==> src/rtl/mem_arb_pkg.sv <==
// Shared types and default widths for the memory-port arbiter.
package mem_arb_pkg;

    localparam int unsigned ADDR_W  = 8;
    localparam int unsigned RDATA_W = 15;
    localparam int unsigned WDATA_W = 8;
    localparam int unsigned WAIT_W  = 4;

    typedef enum logic [1:0] {
        OWN_NONE,
        OWN_CORE,
        OWN_HOST
    } owner_t;

endpackage

==> src/rtl/mem_arb_starve_ctr.sv <==
// Counts consecutive cycles the core was denied; asks for a forced core grant once saturated.
module mem_arb_starve_ctr
    import mem_arb_pkg::*;
#(
    parameter int unsigned MAX_WAIT = 4
) (
    input  logic clk,
    input  logic reset_n,
    input  logic core_req,
    input  logic core_gnt,
    input  logic dbg_halt,
    output logic force_core
);

    localparam logic [WAIT_W-1:0] MaxCnt = WAIT_W'(MAX_WAIT);

    logic [WAIT_W-1:0] wait_cnt;

    always_ff @(posedge clk or negedge reset_n) begin
        if (!reset_n) begin
            wait_cnt <= '0;
        end else if (!core_req || dbg_halt || core_gnt) begin
            wait_cnt <= '0;
        end else if (wait_cnt != MaxCnt) begin
            wait_cnt <= wait_cnt + 1'b1;
        end
    end

    assign force_core = (wait_cnt == MaxCnt);

endmodule

==> src/rtl/mem_arbiter.sv <==
// Arbitrates the single external memory port between the core and the host loader/debug port.
module mem_arbiter
    import mem_arb_pkg::*;
#(
    parameter int unsigned ADDR_W   = mem_arb_pkg::ADDR_W,
    parameter int unsigned RDATA_W  = mem_arb_pkg::RDATA_W,
    parameter int unsigned WDATA_W  = mem_arb_pkg::WDATA_W,
    parameter int unsigned MAX_WAIT = 4
) (
    input  logic               clk,
    input  logic               reset_n,
    input  logic               core_req,
    input  logic               core_we,
    input  logic [ADDR_W-1:0]  core_adr,
    input  logic [WDATA_W-1:0] core_wdata,
    output logic               core_gnt,
    output logic               core_rvalid,
    input  logic               host_req,
    input  logic               host_we,
    input  logic [ADDR_W-1:0]  host_adr,
    input  logic [WDATA_W-1:0] host_wdata,
    output logic               host_gnt,
    output logic               host_rvalid,
    input  logic               dbg_halt,
    output logic [RDATA_W-1:0] rdata,
    output logic [ADDR_W-1:0]  mem_adr,
    output logic               mem_we,
    output logic [WDATA_W-1:0] mem_wdata,
    input  logic [RDATA_W-1:0] mem_rdata
);

    logic   force_core;
    logic   core_ok;
    logic   core_win;
    logic   host_win;
    owner_t owner;
    logic   rd_valid;
    logic   rd_owner;  // 1 = host owns the read returning this cycle

    mem_arb_starve_ctr #(
        .MAX_WAIT(MAX_WAIT)
    ) u_starve (
        .clk       (clk),
        .reset_n   (reset_n),
        .core_req  (core_req),
        .core_gnt  (core_win),
        .dbg_halt  (dbg_halt),
        .force_core(force_core)
    );

    // Host has priority unless the core has been starved long enough; halt masks the core.
    assign core_ok  = core_req && !dbg_halt;
    assign core_win = reset_n && core_ok && (!host_req || force_core);
    assign host_win = reset_n && host_req && !core_win;

    assign core_gnt = core_win;
    assign host_gnt = host_win;

    always_ff @(posedge clk or negedge reset_n) begin
        if (!reset_n) begin
            mem_adr   <= '0;
            mem_we    <= 1'b0;
            mem_wdata <= '0;
            owner     <= OWN_NONE;
            rd_valid  <= 1'b0;
            rd_owner  <= 1'b0;
            rdata     <= '0;
        end else begin
            rdata    <= mem_rdata;
            rd_valid <= (owner != OWN_NONE) && !mem_we;
            rd_owner <= (owner == OWN_HOST);
            if (core_win) begin
                mem_adr   <= core_adr;
                mem_we    <= core_we;
                mem_wdata <= core_wdata;
                owner     <= OWN_CORE;
            end else if (host_win) begin
                mem_adr   <= host_adr;
                mem_we    <= host_we;
                mem_wdata <= host_wdata;
                owner     <= OWN_HOST;
            end else begin
                mem_we    <= 1'b0;
                owner     <= OWN_NONE;
            end
        end
    end

    assign core_rvalid = rd_valid && !rd_owner;
    assign host_rvalid = rd_valid && rd_owner;

endmodule
==> config.mk <==
export PLATFORM = ihp-sg13g2
export DESIGN_NAME = mem_arbiter
export DESIGN_NICKNAME = d
export VERILOG_FILES = /design/src/rtl/mem_arb_pkg.sv /design/src/rtl/mem_arb_starve_ctr.sv /design/src/rtl/mem_arbiter.sv
export SDC_FILE = /design/constraint.sdc
export NUM_CORES = 1
export LEC_CHECK = 0
export ABC_CLOCK_PERIOD_IN_PS = 1500
export BUFFER_PORTS_ARGS = -buffer_cell sg13g2_buf_2
export CAP_MARGIN = 20
export CORE_MARGIN = 35
export CORE_UTILIZATION = 46
export DETAILED_ROUTE_END_ITERATION = 10
export PLACE_DENSITY_LB_ADDON = 0.05
export SYNTH_ARGS = -nofsm -noshare
export SYNTH_HDL_FRONTEND = slang
export SYNTH_SLANG_ARGS = --single-unit
==> constraint.sdc <==
create_clock -name clk -period 1.5 [get_ports clk]
set_clock_uncertainty 0.05 [all_clocks]
set_input_delay 0.3 -clock clk [delete_from_list [all_inputs] [get_ports clk]]
set_output_delay 0.3 -clock clk [all_outputs]
set_load 0.005 [all_outputs]
==> results of run 1 <==
[metal layers]
metal / global-route usage, % / vias to the layer above
Metal1: - / 604
Metal2: 11.8 / 459
Metal3: 6.70 / 5
Metal4: 0 / 0
Metal5: 0 / -
[kinds of logic (layout without fill, tap and decap cells)]
group | after synthesis | count (layout) | synth area share [%]
compound gates | 2 | 2 | 0.635
xor+xnor | 3 | 3 | 1.52
buf+inv | 6 | 113 | 2.28
flops | 40 | 40 | 68.5
mux | 33 | 33 | 20.9
simple gates | 20 | 20 | 6.09
[power by group]
group | total, W | switching (W) | internal, W
clock network | 0.000432 | 0.000212 | 0.000219
registers | 0.00157 | 0.0000293 | 0.00154
logic | 0.000259 | 0.0000958 | 0.000164
total | 0.00226 | 0.000337 | 0.00192
[worst max-delay path: stages (launching register included)]
cell	delay, ns
dfrbpq_2	0.21
or2_1	0.11
o21ai_1	0.12
nand4_1	0.12
buf_2	0.11
nor2b_1	0.08
buf_2	0.10
[state kept, by name, summed over array words and instances, names as in the netlist]
signal             flops
rdata                 15
mem_adr                8
mem_wdata              8
u_starve.wait_cnt      4
owner                  2
mem_we                 1
rd_owner               1
rd_valid               1
[cells in the mapped netlist (all sizes together)]
| library cell | n | share of area [%] |
|---|---|---|
| or2 | 1 | 0.32 |
| nand2b | 1 | 0.32 |
| nor2 | 4 | 1.0 |
| xor2 | 1 | 0.51 |
| mux2 | 33 | 21 |
| buf | 4 | 1.9 |
| o21ai | 1 | 0.32 |
| nand2 | 3 | 0.76 |
| nand4 | 1 | 0.38 |
| nor2b | 3 | 0.95 |
| dfrbpq | 40 | 69 |
| a21oi | 1 | 0.32 |
| and2 | 5 | 1.6 |
| xnor2 | 2 | 1.0 |
| and3 | 1 | 0.44 |
| nand3 | 1 | 0.32 |
| inv | 2 | 0.38 |
[cell usage in the layout, fill, tap and decap left out]
cell / Yosys / routed
a21oi_1: 1 / 1
dfrbpq_2: 0 / 2
nand4_1: 1 / 1
buf_2: 1 / 91
o21ai_1: 1 / 1
nand2_1: 3 / 3
nand2b_1: 1 / 1
xnor2_1: 2 / 2
buf_4: 1 / 9
nor2_1: 4 / 4
or2_1: 1 / 1
buf_1: 1 / 11
and3_1: 1 / 1
nor2b_1: 3 / 3
dfrbpq_1: 40 / 38
xor2_1: 1 / 1
mux2_1: 33 / 33
nand3_1: 1 / 1
and2_1: 5 / 5
inv_1: 2 / 2
[stage by stage]
stage	setup slack, ns	cell area (sq um)	power, W	std cells
after floorplan	0.318	2860	0.00168	104
after global placement	0.189	3690	0.00184	199
after detailed placement	0.138	3690	0.00185	199
after CTS	0.0480	3830	0.00228	210
after global routing	0.0102	3840	0.00233	211
final	0.0901	3840	0.00226	211
[layout make-up]
| type | instances | share of cell area [%] |
|---|---|---|
| inverter | 2 | 0.283 |
| clock buffer | 9 | 3.40 |
| timing repair buffer | 102 | 23.5 |
| multi-input combinational | 58 | 21.7 |
| sequential | 40 | 51.1 |
[worst max-delay path by stage]
stage | end | slack (ns) | cells after the start
2_1_floorplan | host_gnt | 0.32 | 6
5_1_grt | host_gnt | 0.01 | 6
6_report | host_gnt | 0.09 | 6
3_5_place_dp | rdata[5] | 0.14 | 4
3_3_place_gp | mem_adr[3] | 0.19 | 5
4_1_cts | host_gnt | 0.05 | 6
[repair_timing]
item,4_1_cts,5_1_grt
gates resized for setup,0,2
pin swaps,1,1
hold endpoints to repair,0,0
setup buffers,2,1
hold buffers,0,0
endpoints found under the setup margin,2,1
==> flow_metrics.env, run 1 <==
export IMPL_grt_overflow_total=0
export IMPL_top_layer_used="Metal4"
export IMPL_ir_drop_mv=6.06
export IMPL_cts_made_buffers=9
export IMPL_io_pins=90
export IMPL_avgRoutedWirePerCell_um=35.1
export IMPL_coreArea_sq_mm=0.00595
export IMPL_regArea_sq_mm=0.00196
export IMPL_postSynthCellCount=104
export IMPL_io_buffers=89
export IMPL_die_w_um=149
export IMPL_clk_pin_slew_worst_paths_ns=0.04
export IMPL_core_rowCount=20
export IMPL_crit_fanout=5
export IMPL_fin_nets=267
export IMPL_clock_fmax_mhz=709
export IMPL_hpwlAfterDp_mm=6.41
export IMPL_antennaDiodeCount=0
export IMPL_ys_seq_area_share_pct=68.5
export IMPL_finalHoldViolations=0
export IMPL_grt_pass1_wl_mm=9.92
export IMPL_status="finished clean"
export IMPL_metal2_length_mm=4.41
export IMPL_cap_viol_max_count=0
export IMPL_p_leak_nw=160
export IMPL_multi_input_area_sq_um=835
export IMPL_critical_path_class="reg -> out"
export IMPL_startpoint="u_starve.wait_cnt[0]"
export IMPL_drt_iter0_drc=54
export IMPL_r2r_slack_ns=0.20
export IMPL_antenna_found_initial=0
export IMPL_worstReg2RegStart="u_starve.wait_cnt[0]"
export IMPL_timing_final_crit_share_pct=94.0
export IMPL_fin_hold_ws_ns=0.119
export IMPL_start_kind="flip-flop"
export IMPL_period_minus_slack_ns=1.41
export IMPL_setup_viol=0
export IMPL_slew_violations=0
export IMPL_max_slew_worst_pin_slew_ns=0.239
export IMPL_finalSetupTns_ns=0
export IMPL_drive_above_1_share_pct=48.3
export IMPL_arrival_ns=1.06
export IMPL_place_gp_congestion=0.567
export IMPL_metal4WireLength_um=17
export IMPL_cp_end_kind="output pin"
export IMPL_required_ns=1.15
export IMPL_start_util_pct=48.0
export IMPL_die_area_sq_mm=0.0222
export IMPL_ant_nets=0
export IMPL_first_global_vias=1183
export IMPL_wl_metal3_mm=2.97
export IMPL_reg2reg_depth=7
export IMPL_via_per_inst=5.06
export IMPL_vias=1068
export IMPL_drcViolationCount=0
export IMPL_cts_root_buf="buf_4"
export IMPL_hold_path_class="in -> reg"
export IMPL_cts_tree="done"
export IMPL_min_from="mem_rdata[5]"
export IMPL_p_per_area_mw_per_mm2=587
export IMPL_ys_warn_count=1
export IMPL_maxSlewHeadroom_pct=90.5
export IMPL_grt_setup_unrepaired="false"
export IMPL_max_clock_path_buffers=2
export IMPL_grt_usage_pct=4.49
export IMPL_insertion_delay_ns=0.21
export IMPL_cts_sinks=40
export IMPL_fin_util_pct=64.6
export IMPL_htreeDepth=3
export IMPL_syn_area_sq_mm=0.00286
export IMPL_wl_mm=7.40
export IMPL_r2r_end="mem_adr[3]"
export IMPL_drv_fanout=0
export IMPL_die_h_um=149
export IMPL_dr_pass1_iters=4
export IMPL_yosysUniqueCellTypes=20
export IMPL_synth_fp_nets=158
export IMPL_hold_end="rdata[5]"
export IMPL_nWellTaps=0
export IMPL_grt_max_degree=9
export IMPL_fill_cells=290
export IMPL_area_growth_syn_to_layout_pct=34.5
export IMPL_min_path_cells=1
export IMPL_synth_seq_cells=40
export IMPL_avgSynthCellArea_sq_um=27.5
No activity file was read; power rests on OpenSTA's default activity.
==> inputs of run 2 (changes only) <==
- CORE_UTILIZATION: 46 -> 42
- REMOVE_ABC_BUFFERS: unset -> 1
==> flow_metrics.env, run 2 (synthesized netlist as in run 1, its figures left out) <==
export IMPL_start_kind="flip-flop"
export IMPL_dr_pass1_iters=3
export IMPL_arrival_ns=1.09
export IMPL_cts_sinks=40
export IMPL_place_gp_congestion=0.572
export IMPL_grt_max_degree=9
export IMPL_coreArea_sq_mm=0.00652
export IMPL_drt_iter0_drc=66
export IMPL_die_h_um=153
export IMPL_fill_cells=348
export IMPL_wl_metal3_mm=3.18
export IMPL_first_global_vias=1224
export IMPL_via_per_inst=5.06
export IMPL_grt_pass1_wl_mm=10.5
export IMPL_nWellTaps=0
export IMPL_hpwlAfterDp_mm=6.50
export IMPL_htreeDepth=3
export IMPL_io_buffers=89
export IMPL_fin_nets=271
export IMPL_cts_hold_buf=0
export IMPL_wl_mm=7.60
export IMPL_antenna_found_initial=0
export IMPL_cts_made_buffers=9
export IMPL_setup_slack_ns=0.0633
export IMPL_timing_final_crit_share_pct=95.8
export IMPL_die_area_sq_mm=0.0233
export IMPL_cp_end_kind="output pin"
export IMPL_clock_fmax_mhz=696
export IMPL_antennaDiodeCount=0
export IMPL_area_growth_syn_to_layout_pct=36.7
export IMPL_p_per_area_mw_per_mm2=582
export IMPL_setup_viol=0
export IMPL_clk_pin_slew_worst_paths_ns=0.04
export IMPL_metal2_length_mm=4.41
export IMPL_finalHoldViolations=0
export IMPL_max_clock_path_buffers=2
export IMPL_dp_cells=201
export IMPL_largest_register="rdata"
export IMPL_cts_tree="done"
export IMPL_reg_top3="rdata x15, mem_adr x8, mem_wdata x8"
export IMPL_place_ws_ns=0.134
export IMPL_maxSlewHeadroom_pct=90.0
export IMPL_fin_hold_ws_ns=0.108
export IMPL_final_common_cell="buf_2"
export IMPL_ant_nets=0
export IMPL_grt_setup_unrepaired="true"
export IMPL_grt_overflow_total=0
export IMPL_drcViolationCount=0
export IMPL_metal4WireLength_um=2
export IMPL_core_rowCount=21
export IMPL_layout_common_cells="89 x buf_2, 36 x dfrbpq_1, 33 x mux2_1"
export IMPL_die_w_um=153
export IMPL_p_leak_nw=187
export IMPL_cts_root_buf="buf_4"
export IMPL_drive_above_1_share_pct=49.3
export IMPL_critical_path_class="reg -> out"
export IMPL_max_slew_worst_pin_slew_ns=0.251
export IMPL_vias=1087
export IMPL_avgRoutedWirePerCell_um=35.3
export IMPL_ir_drop_mv=2.56
export IMPL_finalNonFillerCells=215
export IMPL_period_minus_slack_ns=1.44
export IMPL_grt_usage_pct=4.46
export IMPL_top_layer_used="Metal4"
export IMPL_hold_path_class="in -> reg"
export IMPL_drv_fanout=0
export IMPL_largest_reg_flops=15
export IMPL_insertion_delay_ns=0.22
export IMPL_cap_viol_max_count=0
export IMPL_slew_violations=0
export IMPL_io_pins=90
export IMPL_crit_fanout=3
export IMPL_required_ns=1.15
export IMPL_status="finished clean"
export IMPL_fin_util_pct=60.0
export IMPL_start_util_pct=43.9
-- run 2: worst paths after layout --
path                                      start      endpoint  slack, ns  cells after the start
max in group asynchronous               reset_n  mem_wdata[7]       0.42                      4
hold reg to reg                        owner[0]      rd_owner       0.20                      1
min in group asynchronous               reset_n        mem_we       0.26                      1
hold / removal                     mem_rdata[9]      rdata[9]       0.11                      1
setup / recovery           u_starve.wait_cnt[3]      host_gnt       0.06                      5
setup reg to reg           u_starve.wait_cnt[3]    mem_adr[4]       0.15                      8
-- run 2: through the flow --
step	TNS [ns]	instance area (sq um)	power, W
global placement	0	3730	0.00184
detailed placement	0	3730	0.00185
global route	-0.0405	3910	0.00236
CTS	0	3870	0.00230
finish	0	3910	0.00227
floorplan	-3.54	2810	0.00168
-- run 2: power breakdown --
part | internal [W] | switching (W)
registers | 0.00154 | 0.0000275
logic | 0.000168 | 0.0000971
clock network | 0.000220 | 0.000226
-- run 2: layout make-up --
| cell class | instances | area, sq um | share of cell area [%] |
|---|---|---|---|
| flip-flops and latches | 40 | 1970 | 50.3 |
| inverters | 2 | 10.9 | 0.279 |
| multi-input cells | 58 | 838 | 21.4 |
| clock buffers | 9 | 131 | 3.34 |
| repair buffers | 106 | 962 | 24.6 |
-- run 2: critical path, stage by stage (launching register included) --
cell and delay (ns):
dfrbpq_2 0.20, or2_1 0.11, o21ai_1 0.12, nand4_1 0.21, nor2b_2 0.14, buf_2 0.09
-- run 2: repair_timing --
| action | CTS | global route |
|---|---|---|
| pin swaps | 1 | 2 |
| setup endpoints to repair | 2 | 2 |
| setup buffers | 1 | 4 |
| resized for setup | 0 | 5 |
-- run 2: layer usage --
layer | vias to the layer above | GRT usage (%)
Metal1 | 612 | -
Metal2 | 473 | 11.5
Metal3 | 2 | 6.84
Metal4 | 0 | 0
Metal5 | - | 0
==> inputs of run 3 (changes only) <==
- SYNTH_HIERARCHICAL: unset -> 1
==> flow_metrics.env, run 3 <==
export IMPL_final_common_cell="buf_2"
export IMPL_slew_violations=0
export IMPL_die_area_sq_mm=0.0235
export IMPL_grt_overflow_total=0
export IMPL_syn_area_sq_mm=0.00292
export IMPL_worstReg2RegStart="u_starve/wait_cnt[0]"
export IMPL_drv_fanout=0
export IMPL_arrival_ns=1.05
export IMPL_coreArea_sq_mm=0.00659
export IMPL_core_rowCount=21
export IMPL_synth_common_cells="40 x dfrbpq_1, 33 x mux2_1, 7 x nor2_1, 3 x buf_8, 3 x nor2b_1"
export IMPL_avgRoutedWirePerCell_um=35.9
export IMPL_via_per_inst=5.16
export IMPL_min_from="mem_rdata[10]"
export IMPL_hpwlAfterDp_mm=6.63
export IMPL_clock_fmax_mhz=715
export IMPL_setup_viol=0
export IMPL_wl_mm=7.62
export IMPL_drt_iter0_drc=47
export IMPL_start_util_pct=44.3
export IMPL_antennaDiodeCount=0
export IMPL_drcViolationCount=0
export IMPL_vias=1094
export IMPL_layout_common_cells="92 x buf_2, 40 x dfrbpq_1, 33 x mux2_1"
export IMPL_insertion_delay_ns=0.22
export IMPL_htreeDepth=3
export IMPL_cts_made_buffers=9
export IMPL_fin_hold_ws_ns=0.113
export IMPL_synth_flop_cell="dfrbpq_1"
export IMPL_drive_above_1_share_pct=50.5
export IMPL_fill_cells=346
export IMPL_ys_seq_area_share_pct=67.2
export IMPL_cts_hold_buf=0
export IMPL_max_slew_worst_pin_slew_ns=0.225
export IMPL_cp_end_kind="output pin"
export IMPL_dr_pass1_iters=4
export IMPL_startpoint="u_starve/wait_cnt[0]"
export IMPL_die_w_um=153
export IMPL_required_ns=1.15
export IMPL_yosysTopAreaCell="dfrbpq_1"
export IMPL_critical_path_class="reg -> out"
export IMPL_period_minus_slack_ns=1.40
export IMPL_timing_final_crit_share_pct=93.3
export IMPL_p_leak_nw=196
export IMPL_maxSlewHeadroom_pct=91.0
export IMPL_yosysUniqueCellTypes=17
export IMPL_ys_warn_count=4
export IMPL_largest_register="rdata"
export IMPL_cts_sinks=40
export IMPL_area_growth_syn_to_layout_pct=32.7
export IMPL_finalHoldViolations=0
export IMPL_io_pins=90
export IMPL_reg_top3="rdata x15, mem_adr x8, mem_wdata x8"
export IMPL_clk_pin_slew_worst_paths_ns=0.04
export IMPL_ant_nets=0
export IMPL_largest_reg_flops=15
export IMPL_p_per_area_mw_per_mm2=585
export IMPL_synth_seq_cells=40
export IMPL_start_kind="flip-flop"
export IMPL_crit_fanout=5
export IMPL_avgSynthCellArea_sq_um=28.9
export IMPL_cts_root_buf="buf_4"
export IMPL_yosysMostFrequentCell="dfrbpq_1"
export IMPL_finalPower_w=0.00227
export IMPL_io_buffers=89
export IMPL_cts_tree="done"
export IMPL_grt_setup_unrepaired="false"
export IMPL_grt_pass1_wl_mm=10.5
export IMPL_cap_viol_max_count=0
export IMPL_first_global_vias=1252
export IMPL_grt_max_degree=9
export IMPL_die_h_um=153
export IMPL_max_clock_path_buffers=2
export IMPL_place_gp_congestion=0.585
export IMPL_ir_drop_mv=3.62
export IMPL_antenna_found_initial=0
export IMPL_fin_nets=268
export IMPL_status="finished clean"
export IMPL_synth_top_area_share_pct=67.2
export IMPL_grt_usage_pct=4.43
export IMPL_nWellTaps=0
export IMPL_postSynthCellCount=101
export IMPL_hold_path_class="in -> reg"
export IMPL_finalSetupTns_ns=0
export IMPL_synth_area_top_cells="dfrbpq_1 67%, mux2_1 21%, buf_8 2.4%"
-- run 3: changes by cell type in the layout (fill, tap and decap cells not counted), moves of 2 or more --
cell / previous run / this run
nand2_2: 0 / 2
dfrbpq_1: 36 / 40
and2_1: 5 / 1
inv_1: 2 / 0
buf_4: 11 / 9
dfrbpq_2: 4 / 0
nor2_1: 4 / 6
buf_2: 89 / 92
-- run 3: cells by family (layout without fill, tap and decap cells) --
group         after synthesis  after routing  synth area share, %
simple gates               20             20                 6.59
xor+xnor                    3              3                 1.49
mux                        33             33                 20.5
flops                      40             40                 67.2
buf+inv                     5            116                 4.23
-- run 3: routing by layer --
layer | global-route usage [%] | vias to the layer above | wire length, um
Metal5 | 0 | - | 0
Metal1 | - | 602 | -
Metal4 | 0 | 0 | 24
Metal2 | 10.4 | 483 | 3980
Metal3 | 7.57 | 9 | 3610
-- run 3: metrics by stage --
stage                     utilization, %  std cells  setup slack (ns)  cell area, sq um
after global routing                58.7        212            0.0117              3870
after CTS                           58.4        210            0.0751              3850
final                               58.7        212             0.101              3870
after detailed placement            56.2        199             0.193              3710
after floorplan                        -         97            0.0785              2800
after global placement              56.2        199             0.238              3710
-- run 3: critical path: stages (launching register included) --
cell and delay, ns:
dfrbpq_1 0.22, nor4_2 0.17, nor2b_1 0.07, nor3_2 0.12
buf_2 0.11, buf_1 0.06, buf_2 0.07
-- run 3: area by class of cell --
class                      count  area (sq um)  share of cell area, %
sequential                    40          1960                   50.6
timing repair buffer         106           936                   24.2
multi-input combinational     56           838                   21.6
clock buffer                   9           131                   3.37
inverter                       1          7.26                  0.187
-- run 3: path summary, 6_finish.rpt --
| check | end | slack [ns] | cells past startpoint |
|---|---|---|---|
| min reg2reg | rd_owner | 0.20 | 1 |
| min in group asynchronous | u_starve/wait_cnt[0] | 0.43 | 2 |
| min | rdata[10] | 0.11 | 1 |
| max | core_gnt | 0.10 | 6 |
| max in group asynchronous | mem_wdata[2] | 0.48 | 4 |
| max reg2reg | mem_adr[1] | 0.22 | 7 |
-- run 3: power breakdown --
group | switching, W | internal (W) | total, W
Combinational | 0.0000977 | 0.000165 | 0.000262
Sequential | 0.0000306 | 0.00154 | 0.00157
Clock | 0.000216 | 0.000219 | 0.000436
Total | 0.000345 | 0.00192 | 0.00227
-- run 3: timing repair --
item / in CTS / in global routing
endpoints found under the setup margin: 2 / 2
gates cloned: 0 / 0
setup buffers: 2 / 2
pin swaps: 1 / 1
gates resized for setup: 0 / 1
